--- src/rtl/sys_cmd_ctrl_pkg.sv ---
// Shared definitions for the command sequencer: frame opcodes, the RF slots
// that receive ALU operands, and the sequencer state encoding.
package sys_cmd_ctrl_pkg;

    localparam logic [7:0] OPC_WR      = 8'hAA;
    localparam logic [7:0] OPC_RD      = 8'hBB;
    localparam logic [7:0] OPC_ALU_OP  = 8'hCC;
    localparam logic [7:0] OPC_ALU_NOP = 8'hDD;

    localparam int unsigned OPA_ADDR = 0;
    localparam int unsigned OPB_ADDR = 1;

    typedef enum logic [3:0] {
        ST_IDLE,
        ST_WR_ADDR,
        ST_WR_DATA,
        ST_RD_ADDR,
        ST_RD_WAIT,
        ST_OP_A,
        ST_OP_B,
        ST_ALU_FN,
        ST_ALU_WAIT,
        ST_TX_LSB,
        ST_TX_MSB,
        ST_TX_RD
    } state_t;

    // The ALU clock runs from the first operand byte until its result is back.
    function automatic logic clk_gate_on(input state_t s);
        return (s == ST_OP_A) || (s == ST_OP_B) || (s == ST_ALU_FN) || (s == ST_ALU_WAIT);
    endfunction

endpackage

--- src/rtl/sys_cmd_ctrl.sv ---
// Command sequencer: parses RX command frames, drives RF / ALU strobes, pushes responses to TX FIFO.
// Strobes appear one cycle after the triggering byte or valid pulse; TX pushes stall while FIFO_FULL.
module sys_cmd_ctrl #(
    parameter int DATA_W = 8,
    parameter int ADDR_W = 4,
    parameter int FUN_W  = 4
) (
    input  logic                CLK,
    input  logic                RST,
    input  logic [DATA_W-1:0]   RX_P_DATA,
    input  logic                RX_D_VLD,
    input  logic [DATA_W-1:0]   RF_RdData,
    input  logic                RF_RdData_VLD,
    input  logic [2*DATA_W-1:0] ALU_OUT,
    input  logic                ALU_OUT_VLD,
    input  logic                FIFO_FULL,
    output logic [ADDR_W-1:0]   RF_Address,
    output logic                RF_WrEn,
    output logic                RF_RdEn,
    output logic [DATA_W-1:0]   RF_WrData,
    output logic                ALU_EN,
    output logic [FUN_W-1:0]    ALU_FUN,
    output logic                CLK_GATE_EN,
    output logic [DATA_W-1:0]   WR_DATA,
    output logic                WR_INC
);
    import sys_cmd_ctrl_pkg::*;

    state_t              state_q,       state_d;
    logic [ADDR_W-1:0]   rf_address_q,  rf_address_d;
    logic                rf_wren_q,     rf_wren_d;
    logic                rf_rden_q,     rf_rden_d;
    logic [DATA_W-1:0]   rf_wrdata_q,   rf_wrdata_d;
    logic                alu_en_q,      alu_en_d;
    logic [FUN_W-1:0]    alu_fun_q,     alu_fun_d;
    logic                clk_gate_en_q, clk_gate_en_d;
    logic [DATA_W-1:0]   wr_data_q,     wr_data_d;
    logic                wr_inc_q,      wr_inc_d;
    // Holds either the 16-bit ALU result or the zero-extended RF read byte.
    logic [2*DATA_W-1:0] result_q,      result_d;

    always_comb begin
        state_d       = state_q;
        rf_address_d  = rf_address_q;
        rf_wren_d     = 1'b0;
        rf_rden_d     = 1'b0;
        rf_wrdata_d   = rf_wrdata_q;
        alu_en_d      = 1'b0;
        alu_fun_d     = alu_fun_q;
        wr_data_d     = wr_data_q;
        wr_inc_d      = 1'b0;
        result_d      = result_q;

        case (state_q)
            ST_IDLE: begin
                if (RX_D_VLD) begin
                    if (RX_P_DATA == DATA_W'(OPC_WR))           state_d = ST_WR_ADDR;
                    else if (RX_P_DATA == DATA_W'(OPC_RD))      state_d = ST_RD_ADDR;
                    else if (RX_P_DATA == DATA_W'(OPC_ALU_OP))  state_d = ST_OP_A;
                    else if (RX_P_DATA == DATA_W'(OPC_ALU_NOP)) state_d = ST_ALU_FN;
                end
            end
            ST_WR_ADDR: begin
                if (RX_D_VLD) begin
                    rf_address_d = RX_P_DATA[ADDR_W-1:0];
                    state_d      = ST_WR_DATA;
                end
            end
            ST_WR_DATA: begin
                if (RX_D_VLD) begin
                    rf_wrdata_d = RX_P_DATA;
                    rf_wren_d   = 1'b1;
                    state_d     = ST_IDLE;
                end
            end
            ST_RD_ADDR: begin
                if (RX_D_VLD) begin
                    rf_address_d = RX_P_DATA[ADDR_W-1:0];
                    rf_rden_d    = 1'b1;
                    state_d      = ST_RD_WAIT;
                end
            end
            ST_RD_WAIT: begin
                if (RF_RdData_VLD) begin
                    result_d = {{DATA_W{1'b0}}, RF_RdData};
                    state_d  = ST_TX_RD;
                end
            end
            ST_OP_A: begin
                if (RX_D_VLD) begin
                    rf_address_d = ADDR_W'(OPA_ADDR);
                    rf_wrdata_d  = RX_P_DATA;
                    rf_wren_d    = 1'b1;
                    state_d      = ST_OP_B;
                end
            end
            ST_OP_B: begin
                if (RX_D_VLD) begin
                    rf_address_d = ADDR_W'(OPB_ADDR);
                    rf_wrdata_d  = RX_P_DATA;
                    rf_wren_d    = 1'b1;
                    state_d      = ST_ALU_FN;
                end
            end
            ST_ALU_FN: begin
                if (RX_D_VLD) begin
                    alu_fun_d = RX_P_DATA[FUN_W-1:0];
                    alu_en_d  = 1'b1;
                    state_d   = ST_ALU_WAIT;
                end
            end
            ST_ALU_WAIT: begin
                if (ALU_OUT_VLD) begin
                    result_d = ALU_OUT;
                    state_d  = ST_TX_LSB;
                end
            end
            ST_TX_LSB: begin
                if (!FIFO_FULL) begin
                    wr_data_d = result_q[DATA_W-1:0];
                    wr_inc_d  = 1'b1;
                    state_d   = ST_TX_MSB;
                end
            end
            ST_TX_MSB: begin
                if (!FIFO_FULL) begin
                    wr_data_d = result_q[2*DATA_W-1:DATA_W];
                    wr_inc_d  = 1'b1;
                    state_d   = ST_IDLE;
                end
            end
            ST_TX_RD: begin
                if (!FIFO_FULL) begin
                    wr_data_d = result_q[DATA_W-1:0];
                    wr_inc_d  = 1'b1;
                    state_d   = ST_IDLE;
                end
            end
            default: state_d = ST_IDLE;
        endcase

        // Registered from the next state so the gate tracks the state exactly.
        clk_gate_en_d = clk_gate_on(state_d);
    end

    always_ff @(posedge CLK or negedge RST) begin
        if (!RST) begin
            state_q       <= ST_IDLE;
            rf_address_q  <= '0;
            rf_wren_q     <= 1'b0;
            rf_rden_q     <= 1'b0;
            rf_wrdata_q   <= '0;
            alu_en_q      <= 1'b0;
            alu_fun_q     <= '0;
            clk_gate_en_q <= 1'b0;
            wr_data_q     <= '0;
            wr_inc_q      <= 1'b0;
            result_q      <= '0;
        end else begin
            state_q       <= state_d;
            rf_address_q  <= rf_address_d;
            rf_wren_q     <= rf_wren_d;
            rf_rden_q     <= rf_rden_d;
            rf_wrdata_q   <= rf_wrdata_d;
            alu_en_q      <= alu_en_d;
            alu_fun_q     <= alu_fun_d;
            clk_gate_en_q <= clk_gate_en_d;
            wr_data_q     <= wr_data_d;
            wr_inc_q      <= wr_inc_d;
            result_q      <= result_d;
        end
    end

    assign RF_Address  = rf_address_q;
    assign RF_WrEn     = rf_wren_q;
    assign RF_RdEn     = rf_rden_q;
    assign RF_WrData   = rf_wrdata_q;
    assign ALU_EN      = alu_en_q;
    assign ALU_FUN     = alu_fun_q;
    assign CLK_GATE_EN = clk_gate_en_q;
    assign WR_DATA     = wr_data_q;
    assign WR_INC      = wr_inc_q;

endmodule

--- config.mk ---
export PLATFORM = ihp-sg13g2
export DESIGN_NAME = sys_cmd_ctrl
export DESIGN_NICKNAME = d
export VERILOG_FILES = /design/src/rtl/sys_cmd_ctrl_pkg.sv /design/src/rtl/sys_cmd_ctrl.sv
export SDC_FILE = /design/constraint.sdc
export NUM_CORES = 1
export LEC_CHECK = 0
export BUFFER_PORTS_ARGS = -buffer_cell sg13g2_buf_2
export CORE_UTILIZATION = 30
export DETAILED_ROUTE_END_ITERATION = 10
export GPL_ROUTABILITY_DRIVEN = 0
export PLACE_DENSITY = 0.47
export SKIP_LAST_GASP = 1
export SLEW_MARGIN = 20
export SYNTH_ARGS = -nofsm -noshare
export SYNTH_HDL_FRONTEND = slang
export SYNTH_SLANG_ARGS = --single-unit
--- constraint.sdc ---
create_clock -name CLK -period 1.3 [get_ports CLK]
set_input_delay 0.065 -clock CLK [delete_from_list [all_inputs] [get_ports CLK]]
set_output_delay 0.065 -clock CLK [all_outputs]
set_load 0.03 [all_outputs]
### Word level (Yosys, flattened, before mapping)

Index checks and enable logic that the tools add are counted.

* memories kept: 0
* bits in latches: 0
* bits in writable memories: 0
* bits of input ports: 38
* output and inout port bits: 29
* word-level logic and storage cells: 86
* bits in read-only memories: 0
* register bits: 49

* equality and inequality tests: 26
* divide/modulo/power cells: 0
* muxes and demuxes: 32
* $mul: 0
* order comparisons: 0
* reductions and logical operators: 17
* bitwise gates (word level): 0
* $add $sub $neg: 0
* shift-type cells: 0

Operators by type and width (number)
* 2-to-1 mux 4 bit: 18
* one-hot mux 4 bit (11 select lines): 1
* == test 8 bit, second input constant: 4
* 2-to-1 mux 16 bit: 2
* one-hot mux 16 bit (2 select lines): 1
* == test 4 x 3 -> 1 bit, second input constant: 7
* == test 4 bit, second input constant: 5
* 2-to-1 mux 8 bit: 2
* one-hot mux 8 bit (2 select lines): 1
* != test 2 bit, second input constant: 6
* one-hot mux 4 bit (3 select lines): 1
* == test 4 x 2 -> 1 bit, second input constant: 2
* 2-to-1 mux 1 bit: 6
* AND reduction 3 bit: 2
* OR reduction 2 bit: 3
* OR reduction 3 bit: 2
* == test 4 x 1 -> 1 bit, second input constant: 1
* zero test 4 bit: 1
* AND reduction 2 bit: 2
* AND reduction 4 bit: 1
* nonzero test 2 bit: 2
* logical OR 1 bit: 3
* nonzero test 3 bit: 1
* != test 2 x 1 -> 1 bit, second input constant: 1

### Logic depth before layout (Yosys ltp)

Gate-level depths: netlist of run 1.

* depth in word-level cells: 11
* gate-level depth with buffers: 8
* gate-level depth less buffers: 6

### Worst setup path after synthesis of run 1

Ideal clock, no wire load.

* path type: register to register
* start: reg state_q[3]
* end: reg result_q[6]
* required time: 1.178 ns
* buffers on the path: 3
* clock period less this slack: 1.099 ns
* path slack: 0.201 ns
* arrival time: 0.977 ns
* library setup time: 0.122 ns
* cell stages (with the launch flop): 8
* cell sequence: dfrbpq_1 > buf_8 > nor2b_2 > nor2b_1 > buf_4 > buf_8 > mux2_1 > mux2_1

* longest elaborated chain between the ends: 3
* elaborated cells between the ends (all ways): 7
* those cells by class: eq/ne: 4; mux: 1; reduce/logical: 2

RTL lines
* start, declared: RTL line sys_cmd_ctrl.sv:29 `state_t state_q, state_d;`
* start signal, assigned: RTL line sys_cmd_ctrl.sv:160 `state_q <= state_d;`
* == test 4 bit or == test 4 x 3 -> 1 bit (tied branches): RTL line sys_cmd_ctrl.sv:54 `case (state_q)`
* != test 2 bit (no source line) or nonzero test 2 bit (tied branches)
* AND reduction 3 bit (no source line)
* end signal, assigned: RTL line sys_cmd_ctrl.sv:170 `result_q <= result_d;`
* end, declared: RTL line sys_cmd_ctrl.sv:40 `logic [2*DATA_W-1:0] result_q, result_d;`

Parallel ways exist; a longest one is shown, timed or not.
A chain may end at the register's enable or synchronous reset.

### Worst setup path after layout of run 1

* start: reg state_q[2]
* end: reg rf_wrdata_q[5], in the netlist RF_WrData[5]

* longest elaborated chain between the ends: 3
* elaborated cells between the ends (all ways): 5
* those cells by class: eq/ne: 3; reduce/logical: 2

RTL lines
* == test 4 x 3 -> 1 bit or == test 4 x 2 -> 1 bit (tied branches): RTL line sys_cmd_ctrl.sv:54
* OR reduction 3 bit (no source line) *
* AND reduction 2 bit (no source line) *
* end signal, assigned: RTL line sys_cmd_ctrl.sv:164 `rf_wrdata_q <= rf_wrdata_d;`
* end, declared: RTL line sys_cmd_ctrl.sv:33 `logic [DATA_W-1:0] rf_wrdata_q, rf_wrdata_d;`

Mark *: on every way between the ends. The rest lies on a longest branch, timed or not.

==> results of run 1 <==
## layer usage
metal / GRT usage (%) / share of wire [%] / vias to the layer above
Metal2: 13.0 / 57 / 788
Metal5: 0 / 0 / -
Metal1: - / - / 998
Metal3: 8.21 / 43 / 6
Metal4: 0 / 0.29 / 0
## final timing paths
path / startpoint / to
min in group asynchronous: RST / result_q[10]$_DFFE_PN0P_
max reg2reg: state_q[2]$_DFF_PN0_ / RF_WrData[5]$_DFFE_PN0P_
min reg2reg: RF_Address[1]$_DFFE_PN0P_ / RF_Address[1]$_DFFE_PN0P_
max: state_q[2]$_DFF_PN0_ / RF_WrData[5]$_DFFE_PN0P_
min: ALU_OUT[11] / result_q[11]$_DFFE_PN0P_
max in group asynchronous: RST / state_q[2]$_DFF_PN0_
## Yosys cell counts
master | instances | area (um2)
dfrbpq_1 | 49 | 2400
buf_1 | 1 | 7.26
a21oi_2 | 1 | 14.5
nor3_2 | 1 | 16.3
or4_1 | 1 | 14.5
a21o_1 | 1 | 12.7
inv_1 | 13 | 70.8
buf_2 | 5 | 45.4
nor2b_1 | 3 | 27.2
mux2_1 | 29 | 526
nor2_2 | 1 | 10.9
nand2b_1 | 2 | 18.1
xnor2_1 | 1 | 14.5
o21ai_1 | 17 | 154
xor2_1 | 1 | 14.5
and2_1 | 3 | 27.2
nor2b_2 | 1 | 12.7
nand3_1 | 12 | 109
nand3b_1 | 4 | 50.8
a221oi_1 | 2 | 29.0
nand2_1 | 8 | 58.1
nand4_1 | 1 | 10.9
a21oi_1 | 20 | 181
nor4_1 | 1 | 10.9
or2_1 | 1 | 9.07
buf_8 | 4 | 94.3
buf_4 | 2 | 29.0
nor2_1 | 30 | 218
a22oi_1 | 1 | 10.8
nor3_1 | 3 | 27.2
nand2b_2 | 1 | 14.5
## flip-flops by register name, summed over array words and instances, names as in the netlist
| signal | count |
|---|---|
| result_q | 16 |
| state_q | 4 |
| WR_INC | 1 |
| CLK_GATE_EN | 1 |
| RF_Address | 4 |
| ALU_FUN | 4 |
| ALU_EN | 1 |
| WR_DATA | 8 |
| RF_WrData | 8 |
| RF_WrEn | 1 |
| RF_RdEn | 1 |
## metrics by stage
step,hold slack (ns),utilization (%),setup slack [ns],total power (W),std cells
global route,0.00241,37.2,0.00518,0.00586,324
finish,0.0193,37.2,0.140,0.00552,324
CTS,0.00263,37.0,0.144,0.00560,323
detailed placement,0.236,35.0,0.151,0.00496,300
floorplan,0.162,-,0.201,0.00450,220
global placement,0.233,35.0,0.147,0.00497,300
## critical path, delay by kind of cell (launching register included)
kind / cells / cell delay (ns)
and+or+nand+nor: 3 / 0.23
buffers and inverters: 2 / 0.35
DFF: 1 / 0.26
muxes: 1 / 0.19
## cell families (layout without fill, tap and decap cells)
logic type                count (synthesis)  in the layout
xor gates and xnor gates                  2              2
AOI/OAI and AO/OA                        42             42
and+or+nand+nor                          73             73
DFF                                      49             49
muxes                                    29             29
buffers and inverters                    25            129
## timing repair
item                                   CTS  global route
endpoints found under the hold margin    7             1
hold buffers                             7             1
gates resized for setup                  0             0
## cell type report
cell class | instances | area, um2 | area share [%]
flip-flops and latches | 49 | 2400 | 46.5
multi-input cells | 146 | 1590 | 30.9
repair buffers | 100 | 929 | 18.0
clock buffers | 9 | 131 | 2.53
inverters | 13 | 70.8 | 1.37
clock inverters | 7 | 38.1 | 0.738
## power by group
group	switching (W)	total [W]	internal [W]
logic	0.00103	0.00185	0.000828
registers	0.000178	0.00305	0.00287
clock network	0.000345	0.000617	0.000271
total	0.00155	0.00552	0.00397
==> results.py, run 1 <==
metrics = {
    "layout": {
        "final_cell_mix": "buf_2 (72), dfrbpq_1 (49), nor2_1 (30)",
        "drive_gt1_share_pct": 26.5,
        "fill_cells": 918,
        "n_antenna_cell": 0,
        "area_delta_synth_final_pct": 21.7,
        "layout_commonest_cell": "buf_2",
        "finalInstanceArea_um2": 5160,
        "final_nets": 357,
    },
    "synth": {
        "synth_seq_cells": 49,
        "synthSimpleGateAreaFrac_pct": 15.0,
        "yosysSeqAreaShare_pct": 56.6,
        "yosys_warnings": 1,
        "syn_nets": 258,
        "synth-xor-area-share_pct": 0.685,
        "syn-cell-area_um2": 4240,
        "synth-compound-area-share_pct": 9.50,
        "syn_avg_cell_area_um2": 19.3,
        "yosysUniqueCellTypes": 31,
        "synth_comb_area_leader": "simple AND/OR/NAND/NOR gates",
        "synthMuxAreaShare_pct": 12.4,
        "synthCells": 220,
    },
    "global_route": {
        "antenna_found_initial": 0,
        "grt_pass1_vias": 2006,
        "grtUsageTotal_pct": 5.17,
        "gr-total-overflow": 0,
        "grt_pass1_wl_um": 13400,
        "grt_max_degree": 9,
    },
    "placement": {
        "dpl_cell_area_um2": 4860,
        "io_buffers": 66,
        "hpwl_um": 6860,
    },
    "setup_path": {
        "crit_arrival_ns": 1.28,
        "cp_common_cell": "nor2_1",
        "crit_chain": "inv_1, nor2_1, nor2_1, nor2_1, buf_1, mux2_1",
        "crit_required_ns": 1.42,
        "cpMaxStageDelayCell": "dfrbpq_1",
        "worstSetupPathType": "reg -> reg",
        "reg2regPathDepth": 6,
        "cp-end-kind": "flip-flop",
        "start_kind": "flip-flop",
        "critPathMaxFanout": 8,
        "cpPeakStageDelay_ns": 0.26,
        "regToRegSetupSlack_ns": 0.14,
    },
    "route": {
        "wl_um": 8690,
        "wl_metal2_um": 4930,
        "vias_per_cell": 5.53,
        "drcViolationCount": 0,
        "drtPass1Iterations": 4,
        "wl_metal3_um": 3730,
        "drt-initial-drc-count": 94,
        "vias": 1792,
        "route.metal4.wl_um": 25,
        "wl_per_cell_um": 26.8,
        "ant_nets": 0,
    },
    "clock_tree": {
        "cts_tree": "built",
        "numCtsBuffers": 9,
        "clk_pin_slew_ns": 0.05,
        "clkLatencyLatePin_ns": 0.23,
        "cts.path.max_buffers": 2,
        "postCtsSetupRepairBufs": 0,
        "root_buffer": "buf_4",
        "cts_sinks": 49,
        "htree_levels": 3,
    },
    "sta": {
        "hold_violations": 0,
        "min_period_ns": 1.16,
        "skew_ns": 0.00475,
        "fmax_ghz": 0.862,
        "rsz0062_at_grt": "no",
        "setup_viol": 0,
        "worstMarginPinSlew_ns": 0.273,
        "drv_fanout": 0,
        "period_share_pct": 89.2,
        "slew_violations": 0,
        "maxSlewHeadroom_pct": 89.1,
        "setup_tns_ns": 0,
    },
    "hold_path": {
        "hold_depth": 3,
        "hold_class": "in -> reg",
    },
    "run": {
        "maxCapViolations": 0,
    },
    "run_status": {
        "outcome": "complete, no violations",
    },
    "pwr": {
        "p_per_area_nw_per_um2": 1070,
        "peakVddDrop_mv": 9.57,
        "p_leak_nw": 565,
    },
    "die": {
        "die_area_um2": 23700,
        "die_height_um": 154,
        "rows": 31,
        "die_w_um": 154,
        "taps": 0,
        "initial_core_util_pct": 30.5,
        "io_pins": 67,
        "coreArea_um2": 13900,
    },
}
No activity file was read; power rests on OpenSTA's default activity.
==> run 2, diff against run 1 <==
--- a/config.mk
+++ b/config.mk
@@ -7,7 +7,7 @@
 export LEC_CHECK = 0
-export BUFFER_PORTS_ARGS = -buffer_cell sg13g2_buf_2
 export CORE_UTILIZATION = 30
 export DETAILED_ROUTE_END_ITERATION = 10
+export DONT_BUFFER_PORTS = 1
 export GPL_ROUTABILITY_DRIVEN = 0
-export PLACE_DENSITY = 0.47
+export PLACE_DENSITY = 0.42
 export SKIP_LAST_GASP = 1
==> constraint.sdc (replaced) <==
create_clock -name CLK -period 1.3 [get_ports CLK]
set_input_delay 0.195 -clock CLK [delete_from_list [all_inputs] [get_ports CLK]]
set_output_delay 0.195 -clock CLK [all_outputs]
set_load 0.03 [all_outputs]
==> run 2 against run 1 <==
  * Flip-flop and latch count unchanged
  * Combinational power fell by 29%
  * Wire length is 5.8% lower
  * Critical endpoint is now RF_WrData[4]$_DFFE_PN0P_
  * Largest power group unchanged
  * Highest routed layer unchanged
==> results.py, run 2 (same netlist as run 1, synthesis figures left out) <==
metrics = {
    "sta": {
        "period_share_pct": 89.0,
        "setup_viol": 0,
        "worstMarginPinSlew_ns": 0.287,
        "fmax_ghz": 0.865,
        "drv_fanout": 0,
        "hold_violations": 0,
        "maxSlewHeadroom_pct": 88.6,
        "slew_violations": 0,
        "skew_ns": 0.00462,
        "min_period_ns": 1.16,
        "setup_tns_ns": 0,
        "rsz0062_at_grt": "no",
    },
    "hold_path": {
        "hold_path_startpoint": "ALU_OUT[11]",
        "holdPathEnd": "result_q[11]$_DFFE_PN0P_",
        "hold_class": "in -> reg",
        "hold_depth": 2,
    },
    "placement": {
        "hpwl_um": 6300,
        "io_buffers": 0,
    },
    "setup_path": {
        "crit_arrival_ns": 1.27,
        "regToRegSetupSlack_ns": 0.14,
        "r2r_end": "RF_WrData[4]$_DFFE_PN0P_",
        "crit_required_ns": 1.42,
        "critPathMaxFanout": 8,
        "start_kind": "flip-flop",
        "cp-end-kind": "flip-flop",
        "reg2regPathDepth": 7,
        "worstSetupPathType": "reg -> reg",
        "r2r_start": "state_q[2]$_DFF_PN0_",
    },
    "clock_tree": {
        "cts.repair.resized": 0,
        "postCtsSetupRepairBufs": 0,
        "cts_hold_buf": 0,
        "numCtsBuffers": 9,
        "cts_tree": "built",
        "clk_pin_slew_ns": 0.05,
        "clkLatencyLatePin_ns": 0.24,
        "htree_levels": 3,
        "root_buffer": "buf_4",
        "cts.path.max_buffers": 2,
        "cts_sinks": 49,
    },
    "route": {
        "drcViolationCount": 0,
        "ant_nets": 0,
        "drtPass1Iterations": 4,
        "vias": 1548,
        "vias_per_cell": 6.32,
        "wl_per_cell_um": 33.4,
        "drt-initial-drc-count": 80,
        "wl_um": 8180,
    },
    "die": {
        "coreArea_um2": 13900,
        "io_pins": 67,
        "die_height_um": 154,
        "taps": 0,
        "initial_core_util_pct": 30.5,
        "die_w_um": 154,
        "rows": 31,
        "die_area_um2": 23700,
    },
    "global_route": {
        "grtUsageTotal_pct": 4.96,
        "gr-total-overflow": 0,
        "grt_max_degree": 50,
        "grt_pass1_vias": 1710,
        "grt_pass1_wl_um": 12400,
        "antenna_found_initial": 0,
    },
    "layout": {
        "regMostFlops": "result_q",
        "n_antenna_cell": 0,
        "final_util_pct": 31.8,
        "fill_cells": 917,
        "final_cell_mix": "dfrbpq_1 (49), nor2_1 (30), mux2_1 (29)",
        "area_delta_synth_final_pct": 4.19,
        "largest_reg_flops": 16,
        "layout_commonest_cell": "dfrbpq_1",
        "final_nets": 278,
        "drive_gt1_share_pct": 8.57,
    },
    "run_status": {
        "outcome": "complete, no violations",
    },
    "pwr": {
        "power.switching_w": 0.00150,
        "p_per_area_nw_per_um2": 1210,
        "seq_power_share_pct": 63.7,
        "internal-power_w": 0.00383,
        "p_clk_share_pct": 11.5,
        "power_frac_comb_pct": 24.8,
        "peakVddDrop_mv": 8.32,
        "p_leak_nw": 608,
        "p_sw_share_pct": 28.1,
    },
    "run": {
        "maxCapViolations": 0,
    },
}
[run 2: power by group through the flow]
stage	Clock (W)	Combinational, W	Sequential, W
detailed placement	0	0.00134	0.00344
floorplan	0	0.00116	0.00334
finish	0.000613	0.00132	0.00339
CTS	0.000646	0.00134	0.00342
global route	0.000707	0.00148	0.00346
global placement	0	0.00133	0.00345
[run 2: routing by layer]
layer	GRT usage, %	up-vias	wire length, um
Metal1	-	837	-
Metal2	11.6	704	4090
Metal3	8.53	7	4040
Metal4	0	0	49
Metal5	0	-	0
[run 2: final cells by class]
| class | count | area [um2] | area share [%] |
|---|---|---|---|
| clock buffers | 9 | 131 | 2.96 |
| flip-flops and latches | 49 | 2400 | 54.3 |
| repair buffers | 21 | 183 | 4.15 |
| clock inverters | 7 | 38.1 | 0.862 |
| multi-input cells | 146 | 1590 | 36.1 |
| inverters | 13 | 72.6 | 1.64 |
[run 2: through the flow]
| step | instances | setup WS (ns) | power [W] | cell area, um2 | hold WS, ns |
|---|---|---|---|---|---|
| after floorplan | 220 | 0.201 | 0.00450 | 4240 | 0.279 |
| after global placement | 229 | 0.0654 | 0.00478 | 4240 | 0.296 |
| after detailed placement | 229 | 0.0770 | 0.00478 | 4240 | 0.296 |
| after CTS | 245 | 0.0715 | 0.00541 | 4410 | 0.0371 |
| after global routing | 245 | 0.0000319 | 0.00565 | 4420 | 0.0193 |
| final | 245 | 0.143 | 0.00533 | 4420 | 0.0500 |
[run 2: worst max path at each step]
stage	start	endpoint	slack, ns
finish	state_q[2]$_DFF_PN0_	RF_WrData[4]$_DFFE_PN0P_	0.14
global route	state_q[0]$_DFF_PN0_	WR_DATA[7]$_DFFE_PN0P_	0.00003
CTS	state_q[2]$_DFF_PN0_	RF_WrData[4]$_DFFE_PN0P_	0.07
detailed placement	state_q[2]$_DFF_PN0_	RF_WrData[5]$_DFFE_PN0P_	0.08
global placement	state_q[2]$_DFF_PN0_	RF_WrData[4]$_DFFE_PN0P_	0.07
floorplan	state_q[3]$_DFF_PN0_	result_q[6]$_DFFE_PN0P_	0.20
[run 2: worst max-delay path, stage by stage (launching register included)]
cell and delay, ns:
dfrbpq_1 0.24, buf_1 0.14, inv_2 0.09, nor2_1 0.08, nor2_1 0.04, nor2_1 0.11
buf_4 0.16, mux2_1 0.17
